===== src/rtl/seq_div_pkg.sv =====
// Shared types and constants for the sequential restoring divider.
package seq_div_pkg;

    typedef enum logic [1:0] {
        IDLE = 2'd0,
        RUN  = 2'd1,
        DONE = 2'd2
    } state_e;

    localparam int WIDTH_DEF = 16;
    localparam int CNT_W_DEF = $clog2(WIDTH_DEF + 1);

endpackage


===== src/rtl/div_controller.sv =====
// IDLE/RUN/DONE sequencer for seq_divider; the datapath lives in the top.
module div_controller
    import seq_div_pkg::*;
(
    input  logic clk,
    input  logic rst,
    input  logic start_i,
    input  logic cnt_last_i,
    input  logic zero_div_i,
    output logic load_o,
    output logic step_o,
    output logic done_o,
    output logic busy_o,
    output logic ready_o
);

    state_e state_q, state_d;

    always_ff @(posedge clk or negedge rst) begin
        if (!rst) state_q <= IDLE;
        else      state_q <= state_d;
    end

    // done_o strobes on the edge entering DONE so results are valid alongside ready.
    always_comb begin
        state_d = state_q;
        load_o  = 1'b0;
        step_o  = 1'b0;
        done_o  = 1'b0;
        unique case (state_q)
            IDLE: begin
                if (start_i) begin
                    load_o = 1'b1;
                    if (zero_div_i) begin
                        state_d = DONE;
                        done_o  = 1'b1;
                    end else begin
                        state_d = RUN;
                    end
                end
            end
            RUN: begin
                step_o = 1'b1;
                if (cnt_last_i) begin
                    state_d = DONE;
                    done_o  = 1'b1;
                end
            end
            DONE:    state_d = IDLE;
            default: state_d = IDLE;
        endcase
    end

    assign busy_o  = (state_q == RUN);
    assign ready_o = (state_q == DONE);

endmodule


===== src/rtl/seq_divider.sv =====
// Sequential restoring divider, one quotient bit per cycle.
// Define SEQ_DIV_SIGNED_EN for two's-complement operands (magnitude core + sign fix-up).
module seq_divider
    import seq_div_pkg::*;
#(
    parameter int WIDTH = WIDTH_DEF
) (
    input  logic             clk,
    input  logic             rst,
    input  logic             start,
    input  logic [WIDTH-1:0] dividend,
    input  logic [WIDTH-1:0] divisor,
    output logic [WIDTH-1:0] quotient,
    output logic [WIDTH-1:0] remainder,
    output logic             ready,
    output logic             busy,
    output logic             div_by_zero
);

    localparam int CNT_W = $clog2(WIDTH + 1);

    logic [WIDTH-1:0] rem_q, quo_q, dvsr_q, quot_q, remd_q;
    logic [CNT_W-1:0] cnt_q;
    logic             dbz_q;
    logic             load, step, done, zero_div, cnt_last;
    logic [WIDTH-1:0] dvd_mag, dvs_mag, rem_nx, quo_nx, quot_res, remd_res;
    logic [WIDTH:0]   shifted, diff;
    logic             ge;

    assign zero_div = (divisor == '0);
    assign cnt_last = (cnt_q == CNT_W'(1));

    div_controller u_ctrl (
        .clk        (clk),
        .rst        (rst),
        .start_i    (start),
        .cnt_last_i (cnt_last),
        .zero_div_i (zero_div),
        .load_o     (load),
        .step_o     (step),
        .done_o     (done),
        .busy_o     (busy),
        .ready_o    (ready)
    );

    // WIDTH+1-bit subtract: the borrow bit alone decides rem >= divisor.
    assign shifted = {rem_q, quo_q[WIDTH-1]};
    assign diff    = shifted - {1'b0, dvsr_q};
    assign ge      = ~diff[WIDTH];
    assign rem_nx  = ge ? diff[WIDTH-1:0] : shifted[WIDTH-1:0];
    assign quo_nx  = {quo_q[WIDTH-2:0], ge};

`ifdef SEQ_DIV_SIGNED_EN
    logic qneg_q, rneg_q;

    function automatic logic [WIDTH-1:0] mag(input logic [WIDTH-1:0] x);
        return x[WIDTH-1] ? -x : x;
    endfunction

    assign dvd_mag  = mag(dividend);
    assign dvs_mag  = mag(divisor);
    assign quot_res = qneg_q ? -quo_nx : quo_nx;
    assign remd_res = rneg_q ? -rem_nx : rem_nx;

    always_ff @(posedge clk or negedge rst) begin
        if (!rst) begin
            qneg_q <= 1'b0;
            rneg_q <= 1'b0;
        end else if (load) begin
            qneg_q <= dividend[WIDTH-1] ^ divisor[WIDTH-1];
            rneg_q <= dividend[WIDTH-1];
        end
    end
`else
    assign dvd_mag  = dividend;
    assign dvs_mag  = divisor;
    assign quot_res = quo_nx;
    assign remd_res = rem_nx;
`endif

    always_ff @(posedge clk or negedge rst) begin
        if (!rst) begin
            rem_q  <= '0;
            quo_q  <= '0;
            dvsr_q <= '0;
            cnt_q  <= '0;
            quot_q <= '0;
            remd_q <= '0;
            dbz_q  <= 1'b0;
        end else if (load) begin
            rem_q  <= '0;
            quo_q  <= dvd_mag;
            dvsr_q <= dvs_mag;
            cnt_q  <= CNT_W'(WIDTH);
            dbz_q  <= zero_div;
            if (zero_div) begin
                quot_q <= '1;
                remd_q <= dividend;
            end
        end else if (step) begin
            rem_q <= rem_nx;
            quo_q <= quo_nx;
            cnt_q <= cnt_q - CNT_W'(1);
            if (done) begin
                quot_q <= quot_res;
                remd_q <= remd_res;
            end
        end
    end

    assign quotient    = quot_q;
    assign remainder   = remd_q;
    assign div_by_zero = dbz_q;

endmodule


===== config.mk =====
export PLATFORM = asap7
export DESIGN_NAME = seq_divider
export DESIGN_NICKNAME = d
export VERILOG_FILES = /design/src/rtl/seq_div_pkg.sv /design/src/rtl/div_controller.sv /design/src/rtl/seq_divider.sv
export SDC_FILE = /design/constraint.sdc
export NUM_CORES = 1
export LEC_CHECK = 0
export BUFFER_PORTS_ARGS = -buffer_cell BUFx2_ASAP7_75t_R
export CORE_ASPECT_RATIO = 1.75
export CORE_UTILIZATION = 35
export CORNER = TC
export DETAILED_ROUTE_END_ITERATION = 12
export GPL_ROUTABILITY_DRIVEN = 0
export HOLD_SLACK_MARGIN = 12.0
export PLACE_DENSITY = 0.64
export SLEW_MARGIN = 20
export SYNTH_ARGS = -nofsm -noshare
export SYNTH_HDL_FRONTEND = slang
export SYNTH_SLANG_ARGS = --single-unit

===== constraint.sdc =====
# times in ps, capacitances in fF
create_clock -name clk -period 445 [get_ports clk]
set_input_delay 44.5 -clock clk [delete_from_list [all_inputs] [get_ports clk]]
set_output_delay 44.5 -clock clk [all_outputs]
set_load 5 [all_outputs]

# Word-level counts from Yosys, hierarchy flattened
# Index checks and enable logic that the tools add are counted.
# W data, S select, Z words.
# classes
n_reduce_logical	6
muxes	26
eq_ne	6
add_sub_neg	2
bitwise	1
# ops
op	n
$mux W16	13
$sub A17 B16 Y17	1
$logic_not A16 Y1	1
$mux W5	2
$mux W1	6
$mux W2	3
$eq A5 B1 Y1 const B	1
$sub A5 B1 Y5 const B	1
$ne A2 B1 Y1 const B	2
$pmux W2 S2	1
$reduce_bool A2 Y1	2
$reduce_and A3 Y1	1
$eq A2 B1 Y1 const B	1
$eq A2 B2 Y1 const B	1
$logic_not A2 Y1	1
$ne A2 B2 Y1 const B	1
$pmux W1 S2	1
$reduce_and A2 Y1	1
$not A1 Y1	1
# word_totals
regBits	88
word_cells	49
input_bits	35

# Depth between registers and ports, before layout
# Gate-level depths: netlist of the first run.
# depth
word_depth	7
mapped_depth	11
ltp_nobuf	10

# Hierarchy
# A second synthesis of the first run with hierarchy kept.
# unflattened
hier_cells	612
area_unflattened_um2	85.074
# by_module_without_submodules
mod	seq_area_each_um2	area_per_inst_um2	cells_per_inst	n_inst
seq_divider	32.601	83.296	598	1
div_controller	0.758	1.779	14	1

# Worst setup path after synthesis of the first run
# No wires, ideal clock.
# synth_timing
path_type	reg-to-reg
start	reg dvsr_q[0]
end	reg remd_q[8] (netlist: remainder[8])
slack_ps	70.5
stages_incl_launch_ff	12
required_ps	416.5
arrival_time_ps	346.0
cell_sequence	DFFASRHQNx1 INVx1 AND2x2 FAx1 MAJx2 OA211x2 OAI21x1 NAND2x1 BUFx3 OR4x1 AND4x1 AOI22x1
# synth_via
elab_chain_len	5
# synth_lines
item	line_no	rtl
from (decl)	seq_divider.sv:22	logic [WIDTH-1:0] rem_q, quo_q, dvsr_q, quot_q, remd_q;
from (signal assigned)	seq_divider.sv:93	dvsr_q <= dvs_mag;
$sub A17 B16 Y17	seq_divider.sv:48	assign diff = shifted - {1'b0, dvsr_q};
$mux W16	seq_divider.sv:50	assign rem_nx = ge ? diff[WIDTH-1:0] : shifted[WIDTH-1:0];
$mux W16	seq_divider.sv:104	if (done) begin
$mux W16	seq_divider.sv:100	end else if (step) begin
$mux W16	seq_divider.sv:90	end else if (load) begin
to (signal assigned)	seq_divider.sv:98	remd_q <= dividend;
to (signal assigned)	seq_divider.sv:106	remd_q <= remd_res;
to (decl)	seq_divider.sv:22	
# Every way passes these cells. The select of a mux whose other input is x is not followed.
# A chain may end at the register's enable or synchronous reset.

# Worst setup path after layout of the first run
# Ends and elaborated chain as after synthesis.

==> results of run 1 <==
layout by cell type (no fill, tap or decap), types with 21 or more instances in the layout:
cell type,n
BUFx3,23
AND2x2,32
OR3x1,28
AO21x1,47
AOI22x1,44
AND3x1,26
DFFASRHQNx1,88
INVx1,78
BUFx2,113
NAND2x1,21
TIEHIx1,88
OA21x2,25
tightest hold or removal path, cell delays in order:
cell,delay (ps)
BUFx2,17
INVx1,9
AO22x1,21
AOI22x1,10
synth_stat cells (2+ instances only):
master	number	area [um2]
AOI211x1	4	0.700
OR5x1	2	0.233
XOR2x2	3	0.481
OA31x2	2	0.437
AND2x2	32	2.80
AO22x1	20	2.62
AND4x1	5	0.510
OA211x2	13	1.52
AND3x1	26	2.27
AO32x1	4	0.467
BUFx3	6	0.525
OR2x2	20	1.75
AO211x2	4	0.933
OA22x2	6	0.875
OR3x1	28	2.45
AO222x2	2	0.350
XNOR2x2	19	3.05
BUFx2	22	1.60
NOR2x1	19	1.66
OAI21x1	8	0.933
OR4x1	9	0.919
OAI22x1	2	0.292
AO21x1	47	4.11
INVx1	78	3.41
DFFASRHQNx1	88	33.4
OA33x2	3	0.437
OA21x2	25	2.55
AOI21x1	18	2.10
MAJx2	4	0.525
AOI22x1	44	6.42
NAND2x1	21	1.84
flip-flops by register name, indices dropped and copies added (netlist names):
register        cells
dvsr_q             16
quo_q              16
quotient           16
rem_q              16
remainder          16
cnt_q               5
u_ctrl.state_q      2
div_by_zero         1
power by group through the flow:
| stage | combinational, mW | sequential [mW] | clock, mW |
|---|---|---|---|
| after floorplan | 1.16 | 0.510 | 0 |
| after global placement | 1.36 | 0.531 | 0 |
| after detailed placement | 1.36 | 0.531 | 0 |
| after CTS | 1.37 | 0.524 | 0.146 |
| after global routing | 1.43 | 0.531 | 0.152 |
| final | 1.37 | 0.524 | 0.144 |
metal layers:
layer	vias up	global-route usage	share of wire
M1	2422	-	-
M2	3708	0.151	0.33
M3	311	0.197	0.58
M4	62	0.0167	0.056
M5	0	0.0271	0.035
M6	0	0	0
M7	-	0	0
worst paths after layout:
| check | from | slack (ps) | depth (start not counted) | endpoint |
|---|---|---|---|---|
| worst max-delay path | dvsr_q[0] | 35 | 11 | remainder[8] |
| worst max register to register | dvsr_q[0] | 35 | 11 | remainder[8] |
| max in group asynchronous | rst | 313 | 4 | quotient[7] |
| worst min-delay path | dividend[10] | 15 | 4 | quo_q[10] |
| worst min register to register | remainder[11] | 57 | 1 | remainder[11] |
| min in group asynchronous | rst | 26 | 3 | quotient[11] |
timing repair:
item                                   in CTS  in global routing
setup endpoints to repair                   0                  0
endpoints found under the hold margin      40                  6
hold buffers                               39                  6
per-stage QoR:
step	hold slack [ps]	total power, mW
finish	15.2	2.04
global route	12.1	2.11
CTS	12.2	2.04
detailed placement	57.9	1.89
global placement	57.3	1.89
floorplan	23.3	1.67
final cells by class:
type / count / area, um2 / area share
tap: 150 / 4.37 / 0.0429
inverter: 79 / 3.47 / 0.0340
clock inverter: 6 / 0.831 / 0.00815
clock buffer: 10 / 1.09 / 0.0107
sequential: 88 / 33.4 / 0.327
timing repair buffer: 137 / 10.4 / 0.102
tie: 88 / 3.85 / 0.0377
multi-input combinational: 398 / 44.6 / 0.437
cells by family after synthesis:
logic type	count (synthesis)	synth area share
other	1	0.000522
adder cells (fa/ha/maj)	5	0.00871
AND/OR/NAND/NOR	166	0.180
XOR/XNOR	23	0.0442
buffers and inverters	108	0.0683
flip-flops	88	0.398
AO/OA/AOI/OAI	204	0.300
==> results.json, run 1 <==
{
  "dr.pass1.iters": 4,
  "hold_violations": 0,
  "fin_util": 0.432,
  "synth_seq_cells": 88,
  "die_y_um": 22.5,
  "syn_avg_cell_area_um2": 0.141,
  "place_area_um2": 96.8,
  "wl_m2_um": 679,
  "place_inst": 895,
  "fin_cells": 956,
  "irDropWorstVdd_v": 0.00404,
  "placementRows": 75,
  "n_antenna_cell": 0,
  "rsz0062_at_grt": "no",
  "fin_tns_setup_ps": 0,
  "power_frac_clock": 0.071,
  "floorplan.initialDensity": 0.355,
  "first_iter_violations": 187,
  "grt_max_degree": 64,
  "min_path_type": "in -> reg",
  "finClkSkew_ps": 4.38,
  "synthDistinctLibCells": 42,
  "netlist_area_um2": 83.7,
  "crit_buf_inv": 2,
  "fin_crit_sh": 0.921,
  "slowest_delay_ps": 71,
  "fin_crit_ps": 410,
  "async_flop_share": 1.00,
  "p_leak_nw": 68.1,
  "p_sw_frac": 0.455,
  "crit_path_start_kind": "register",
  "post_cts_resized": 0,
  "post_drt_wl_per_cell_um": 2.18,
  "routed-wl-m3_um": 1210,
  "htree_levels": 3,
  "max_freq_ghz": 2.44,
  "grt_use_total": 0.0815,
  "cts_setup_buffers": 0,
  "arrival_ps": 458,
  "grt_pass1_vias": 5950,
  "crit_fanout": 10,
  "via_count": 6503,
  "yosysWarnings": 1,
  "pre_cts_ws_ps": 38.9,
  "fill_cells": 1214,
  "viasPerCell": 6.80,
  "port_buffers": 69,
  "area_delta_synth_final_pct": 21.8,
  "finish.instance_area_um2": 102,
  "netlist_instances": 595,
  "routed_wl_um": 2080,
  "die_w_um": 13.7,
  "seq_area_frac_synth": 0.398,
  "crit_required_ps": 493,
  "comb_power_share": 0.672,
  "maxCapViolations": 0,
  "status": "complete, no violations",
  "grt_pass1_wl_um": 3150,
  "place_hpwl_um": 1610,
  "pwr-share-seq": 0.257,
  "dr_wl_m4_um": 117,
  "finalNetCount": 837,
  "cts_num_sinks": 88,
  "core_um2": 236,
  "cts_tree": "done",
  "crit_path_end_kind": "register",
  "ant_nets": 0,
  "numCtsBuffers": 9,
  "cellInternalPower_mw": 1.11,
  "tightest_slew_ps": 220,
  "drv_slew": 0,
  "die_area_um2": 308,
  "drive_gt1_frac": 0.360,
  "maxSlewHeadroom": 0.314,
  "overflow": 0,
  "p_per_area_nw_per_um2": 20000,
  "p_sw_mw": 0.927,
  "io_pins": 70,
  "drc": 0,
  "critical_path.top_delay_family": "simple AND/OR/NAND/NOR gates",
  "path_cells": "INVx1, AND2x2, FAx1, MAJx2, OA211x2, OAI21x1, NAND2x1, BUFx3, OR4x1, AND4x1, AOI22x1",
  "clock_tree.root_cell": "BUFx4",
  "cpMaxStageDelayCell": "DFFASRHQNx1",
  "insertion_delay_ps": 69,
  "ys.flop_type": "DFFASRHQNx1",
  "setup_viol": 0,
  "clk_pin_slew_ps": 29,
  "crit_type": "reg -> reg",
  "worst_slack_ps": 35.2,
  "clock_path_buffers": 2
}
(Power assumes the default switching activity.)
==> run 2: changes to the inputs <==
--- a/config.mk
+++ b/config.mk
@@ -6,13 +6,14 @@
 export NUM_CORES = 1
 export LEC_CHECK = 0
 export BUFFER_PORTS_ARGS = -buffer_cell BUFx2_ASAP7_75t_R
+export CAP_MARGIN = 20
 export CORE_ASPECT_RATIO = 1.75
-export CORE_UTILIZATION = 35
+export CORE_UTILIZATION = 50
 export CORNER = TC
 export DETAILED_ROUTE_END_ITERATION = 12
 export GPL_ROUTABILITY_DRIVEN = 0
 export HOLD_SLACK_MARGIN = 12.0
-export PLACE_DENSITY = 0.64
+export PLACE_DENSITY = 0.81
 export SLEW_MARGIN = 20
 export SYNTH_ARGS = -nofsm -noshare
 export SYNTH_HDL_FRONTEND = slang
==> run 2 against run 1 <==
- design area down 1.4%
- first-iteration DRC count down 27%
- die area down 27%
- sequential cell count unchanged
- count of clock-buffer cells in the layout up 2
- total power up 0.32%
- clock power up 6%
- sequential share of layout area up 0.47 points
- wire length down 4.5%
- sequential power about the same
- register-to-register slack worse by 2 ps
- highest routed layer unchanged
==> results.json, run 2 (same netlist as run 1, synthesis figures left out) <==
{
  "grt_pass1_vias": 6259,
  "drc": 0,
  "place_inst": 868,
  "min_path_cells": 4,
  "floorplan.initialDensity": 0.506,
  "rsz0062_at_grt": "no",
  "overflow": 0,
  "fin_crit_sh": 0.926,
  "routed_wl_um": 1990,
  "place_area_um2": 95.8,
  "maxCapViolations": 0,
  "whs_endpoint": "remainder[6]",
  "hold_violations": 0,
  "area_delta_synth_final_pct": 20.1,
  "finish.instance_area_um2": 101,
  "n_antenna_cell": 0,
  "clk_pin_slew_ps": 28,
  "die_area_um2": 225,
  "first_iter_violations": 136,
  "via_count": 6694,
  "cts_tree": "done",
  "clock_path_buffers": 2,
  "r2r_setup_slack_ps": 33,
  "arrival_ps": 459,
  "maxSlewHeadroom": 0.553,
  "crit_required_ps": 492,
  "fin_tns_setup_ps": 0,
  "setup_viol": 0,
  "post_drt_wl_per_cell_um": 2.16,
  "max_freq_ghz": 2.43,
  "fin_cells": 920,
  "fin_crit_ps": 412,
  "drv_slew": 0,
  "min_from": "dividend[6]",
  "crit_fanout": 10,
  "core_um2": 165,
  "die_y_um": 19.1,
  "crit_path_start_kind": "register",
  "drive_gt1_frac": 0.350,
  "finalPower_mw": 2.05,
  "grt_pass1_wl_um": 3080,
  "min_path_type": "in -> reg",
  "place_hpwl_um": 1510,
  "dr.pass1.iters": 4,
  "mostFrequentLayoutCells": "105 x BUFx2, 88 x DFFASRHQNx1, 88 x TIEHIx1, 78 x INVx1, 47 x AO21x1",
  "p_leak_nw": 67.4,
  "finalNetCount": 825,
  "grt_use_total": 0.108,
  "fill_cells": 834,
  "crit_type": "reg -> reg",
  "whs_ps": 14.5,
  "insertion_delay_ps": 67,
  "finClkSkew_ps": 5.22,
  "r2r_start": "dvsr_q[0]",
  "port_buffers": 69,
  "cts_num_sinks": 88,
  "status": "complete, no violations",
  "crit_path_end_kind": "register",
  "timing.rr.end": "remainder[10]",
  "ant_nets": 0,
  "clock_tree.root_cell": "BUFx4",
  "htree_levels": 3,
  "layout_commonest_cell": "BUFx2",
  "irDropWorstVdd_v": 0.00597,
  "viasPerCell": 7.28,
  "io_pins": 70,
  "tightest_slew_ps": 143,
  "rr_worst_depth": 11,
  "placementRows": 63,
  "numCtsBuffers": 9,
  "p_per_area_nw_per_um2": 20300,
  "grt_max_degree": 59,
  "die_w_um": 11.8
}
run 2: worst max path at each step:
stage / startpoint / endpoint / slack (ps) / cells past startpoint
after global routing: dvsr_q[0] / remainder[10] / 19 / 11
after detailed placement: quo_q[15] / rem_q[7] / 40 / 9
after floorplan: dvsr_q[0] / remainder[8] / 71 / 11
final: dvsr_q[0] / remainder[10] / 33 / 11
after global placement: quo_q[15] / rem_q[7] / 47 / 9
after CTS: quo_q[15] / rem_q[7] / 35 / 9
run 2: critical path: stages (launching register included):
cell and delay, ps:
DFFASRHQNx1 72, INVx1 17, AND2x2 24, FAx1 24, MAJx2 38, OA211x2 39, OAI21x1 41, NAND2x1 23
BUFx3 33, OR4x1 43, AND4x1 24, AOI22x1 15
run 2: through the flow:
step	worst slack (ps)	util
floorplan	70.5	-
global placement	47.3	0.579
detailed placement	40.0	0.579
CTS	35.4	0.606
global route	19.1	0.608
finish	32.7	0.608
run 2: repair_timing:
item / 4_1_cts / 5_1_grt
hold buffers: 31 / 5
setup buffers: 0 / 0
setup endpoints to repair: 0 / 0
endpoints found under the hold margin: 50 / 5
gates resized for setup: 0 / 0
run 2: routing by layer:
| metal | vias up | routed length [um] | GRT usage |
|---|---|---|---|
| M4 | 93 | 173 | 0.0254 |
| M2 | 3684 | 585 | 0.206 |
| M3 | 520 | 1110 | 0.240 |
| M7 | - | 0 | 0 |
| M1 | 2397 | - | - |
| M6 | 0 | 0 | 0 |
| M5 | 0 | 123 | 0.0503 |
run 2: where the power goes:
part | internal [mW] | switching (mW) | total [mW]
logic | 0.652 | 0.714 | 1.37
clock network | 0.0680 | 0.0851 | 0.153
registers | 0.402 | 0.124 | 0.527
run 2: cell type report:
class                           count  area (um2)  area share
Multi-Input combinational cell    398        44.6       0.444
Sequential cell                    88        33.4       0.332
Timing Repair Buffer              125        9.46      0.0941
Tie cell                           88        3.85      0.0383
Tap cell                          126        3.67      0.0365
Inverter                           79        3.47      0.0345
Clock buffer                       12        1.50      0.0149
Clock inverter                      4       0.598     0.00595
==> run 3: changes to the inputs <==
--- a/config.mk
+++ b/config.mk
@@ -5,9 +5,10 @@
 export SDC_FILE = /design/constraint.sdc
 export NUM_CORES = 1
 export LEC_CHECK = 0
+export ABC_AREA = 1
 export BUFFER_PORTS_ARGS = -buffer_cell BUFx2_ASAP7_75t_R
 export CAP_MARGIN = 20
-export CORE_ASPECT_RATIO = 1.75
+export CORE_ASPECT_RATIO = 1.4
 export CORE_UTILIZATION = 50
 export CORNER = TC
 export DETAILED_ROUTE_END_ITERATION = 12
==> run 3 against run 2 <==
- worst setup slack got worse by 3.9 ps
- sequential share of layout area rose by 1.2 points
- synthesized area down 1.1%
- via count is 18% lower
- global-route usage is 1.8 points lower
- largest cell class unchanged
==> results.json, run 3 <==
{
  "slowest_delay_ps": 75,
  "core_um2": 163,
  "timing.rr.end": "rem_q[5]",
  "grt_use_total": 0.0896,
  "syn_avg_cell_area_um2": 0.136,
  "drive_gt1_frac": 0.264,
  "async_flop_share": 1.00,
  "via_count": 5521,
  "layout_commonest_cell": "NOR2x1",
  "n_antenna_cell": 0,
  "clock_tree.root_cell": "BUFx4",
  "clock_path_buffers": 2,
  "overflow": 0,
  "numCtsBuffers": 9,
  "finalNetCount": 822,
  "fin_cells": 903,
  "rr_worst_depth": 14,
  "hold_violations": 0,
  "io_pins": 70,
  "floorplan.initialDensity": 0.507,
  "die_w_um": 12.9,
  "place_hpwl_um": 1220,
  "yosysWarnings": 1,
  "netlist_area_um2": 82.8,
  "seq_area_frac_synth": 0.403,
  "grt_pass1_wl_um": 2620,
  "netlist_instances": 610,
  "clk_pin_slew_ps": 28,
  "fin_crit_sh": 0.935,
  "port_buffers": 69,
  "cts_num_sinks": 88,
  "routed-wl-m3_um": 849,
  "insertion_delay_ps": 65,
  "max_freq_ghz": 2.40,
  "fin_tns_setup_ps": 0,
  "drv_slew": 0,
  "r2r_setup_slack_ps": 29,
  "grt_pass1_vias": 5583,
  "status": "complete, no violations",
  "maxSlewHeadroom": 0.320,
  "first_iter_violations": 174,
  "fin_crit_ps": 416,
  "drc": 0,
  "maxCapViolations": 0,
  "area_delta_synth_final_pct": 17.2,
  "ys.flop_type": "DFFASRHQNx1",
  "setup_viol": 0,
  "grt_max_degree": 61,
  "r2r_start": "quo_q[15]",
  "cpMaxStageDelayCell": "DFFASRHQNx1",
  "path_cells": "INVx1, NOR2x1, FAx1, INVx1, AOI21x1, OAI21x1, OAI21x1, NAND2x2, AOI21x1, OAI21x1, BUFx3, NOR2x1, NOR2x1, AOI21x1",
  "cts_hold_buf": 18,
  "die_area_um2": 222,
  "ant_nets": 0,
  "dr_wl_m4_um": 107,
  "wl_m2_um": 555,
  "cts_setup_buffers": 0,
  "post_cts_resized": 0,
  "synthTopCellsByArea": "DFFASRHQNx1 40%, NOR2x1 11%, AOI21x1 8.3%",
  "rsz0062_at_grt": "no",
  "synthDistinctLibCells": 29,
  "placementRows": 56,
  "htree_levels": 3,
  "place_inst": 865,
  "dr.pass1.iters": 4,
  "tightest_slew_ps": 217,
  "yosys-top-cells-count": "100 x NOR2x1, 98 x INVx1, 88 x DFFASRHQNx1",
  "synth_seq_cells": 88,
  "crit_required_ps": 489,
  "cts_tree": "done",
  "mostFrequentLayoutCells": "100 x NOR2x1, 98 x INVx1, 90 x BUFx2, 88 x DFFASRHQNx1, 88 x TIEHIx1",
  "post_drt_wl_per_cell_um": 1.72,
  "routed_wl_um": 1550,
  "yosysTopAreaCell": "DFFASRHQNx1",
  "finClkSkew_ps": 4.65,
  "arrival_ps": 461,
  "crit_fanout": 10,
  "crit_path_end_kind": "register",
  "crit_path_start_kind": "register",
  "synth_most_common_cell": "NOR2x1",
  "crit_type": "reg -> reg",
  "min_path_type": "in -> async",
  "viasPerCell": 6.11,
  "die_y_um": 17.2,
  "synth_top_area_share": 0.403
}
## run 3: worst max-delay path by stage
stage | from | endpoint | slack, ps | cells after the start
final | quo_q[15] | rem_q[5] | 29 | 14
after CTS | quo_q[15] | rem_q[5] | 30 | 14
after floorplan | quo_q[15] | rem_q[6] | 54 | 14
after global routing | quo_q[15] | rem_q[5] | 10 | 14
after global placement | quo_q[15] | remainder[10] | 49 | 14
after detailed placement | quo_q[15] | remainder[5] | 33 | 14
## run 3: cells by family after synthesis
logic type / share of synthesized area
buf+inv: 0.0790
compound gates: 0.204
other cells: 0.000528
xor+xnor: 0.0525
fa+ha+maj: 0.00246
simple gates: 0.259
flops: 0.403
## run 3: worst max-delay path, delay by kind of cell, from the launching register on
kind	cells	cell delay, ps
flops	1	75
compound gates	6	108
fa+ha+maj	1	44
simple gates	4	78
buf+inv	3	89
## run 3: through the flow
step | util | hold WS (ps) | cell area [um2] | worst slack (ps)
after CTS | 0.593 | 12.3 | 96.8 | 30.3
after global routing | 0.594 | 12.0 | 97.1 | 10.3
after detailed placement | 0.574 | 57.7 | 93.7 | 32.7
final | 0.594 | 10.8 | 97.1 | 28.8
after floorplan | - | 23.3 | 86.6 | 54.1
after global placement | 0.574 | 57.2 | 93.7 | 48.6
## run 3: routing by layer
metal,share of wire,global-route usage
M2,0.36,0.193
M5,0.025,0.0224
M3,0.55,0.201
M6,0,0
M7,0,0
M4,0.069,0.0166
## run 3: cell type report
cell class / instances / area (um2)
clock buffer: 11 / 1.27
inverter: 99 / 4.36
timing repair buffer: 102 / 7.61
clock inverter: 5 / 0.481
sequential: 88 / 33.4
multi-input combinational: 398 / 42.9
tie: 88 / 3.85
fill: 871 / 66.2
tap: 112 / 3.27
Power of run 3 is left out: the tool's default activity adds up to more than one toggle a clock period on the data nets, which glitch-free logic cannot reach.
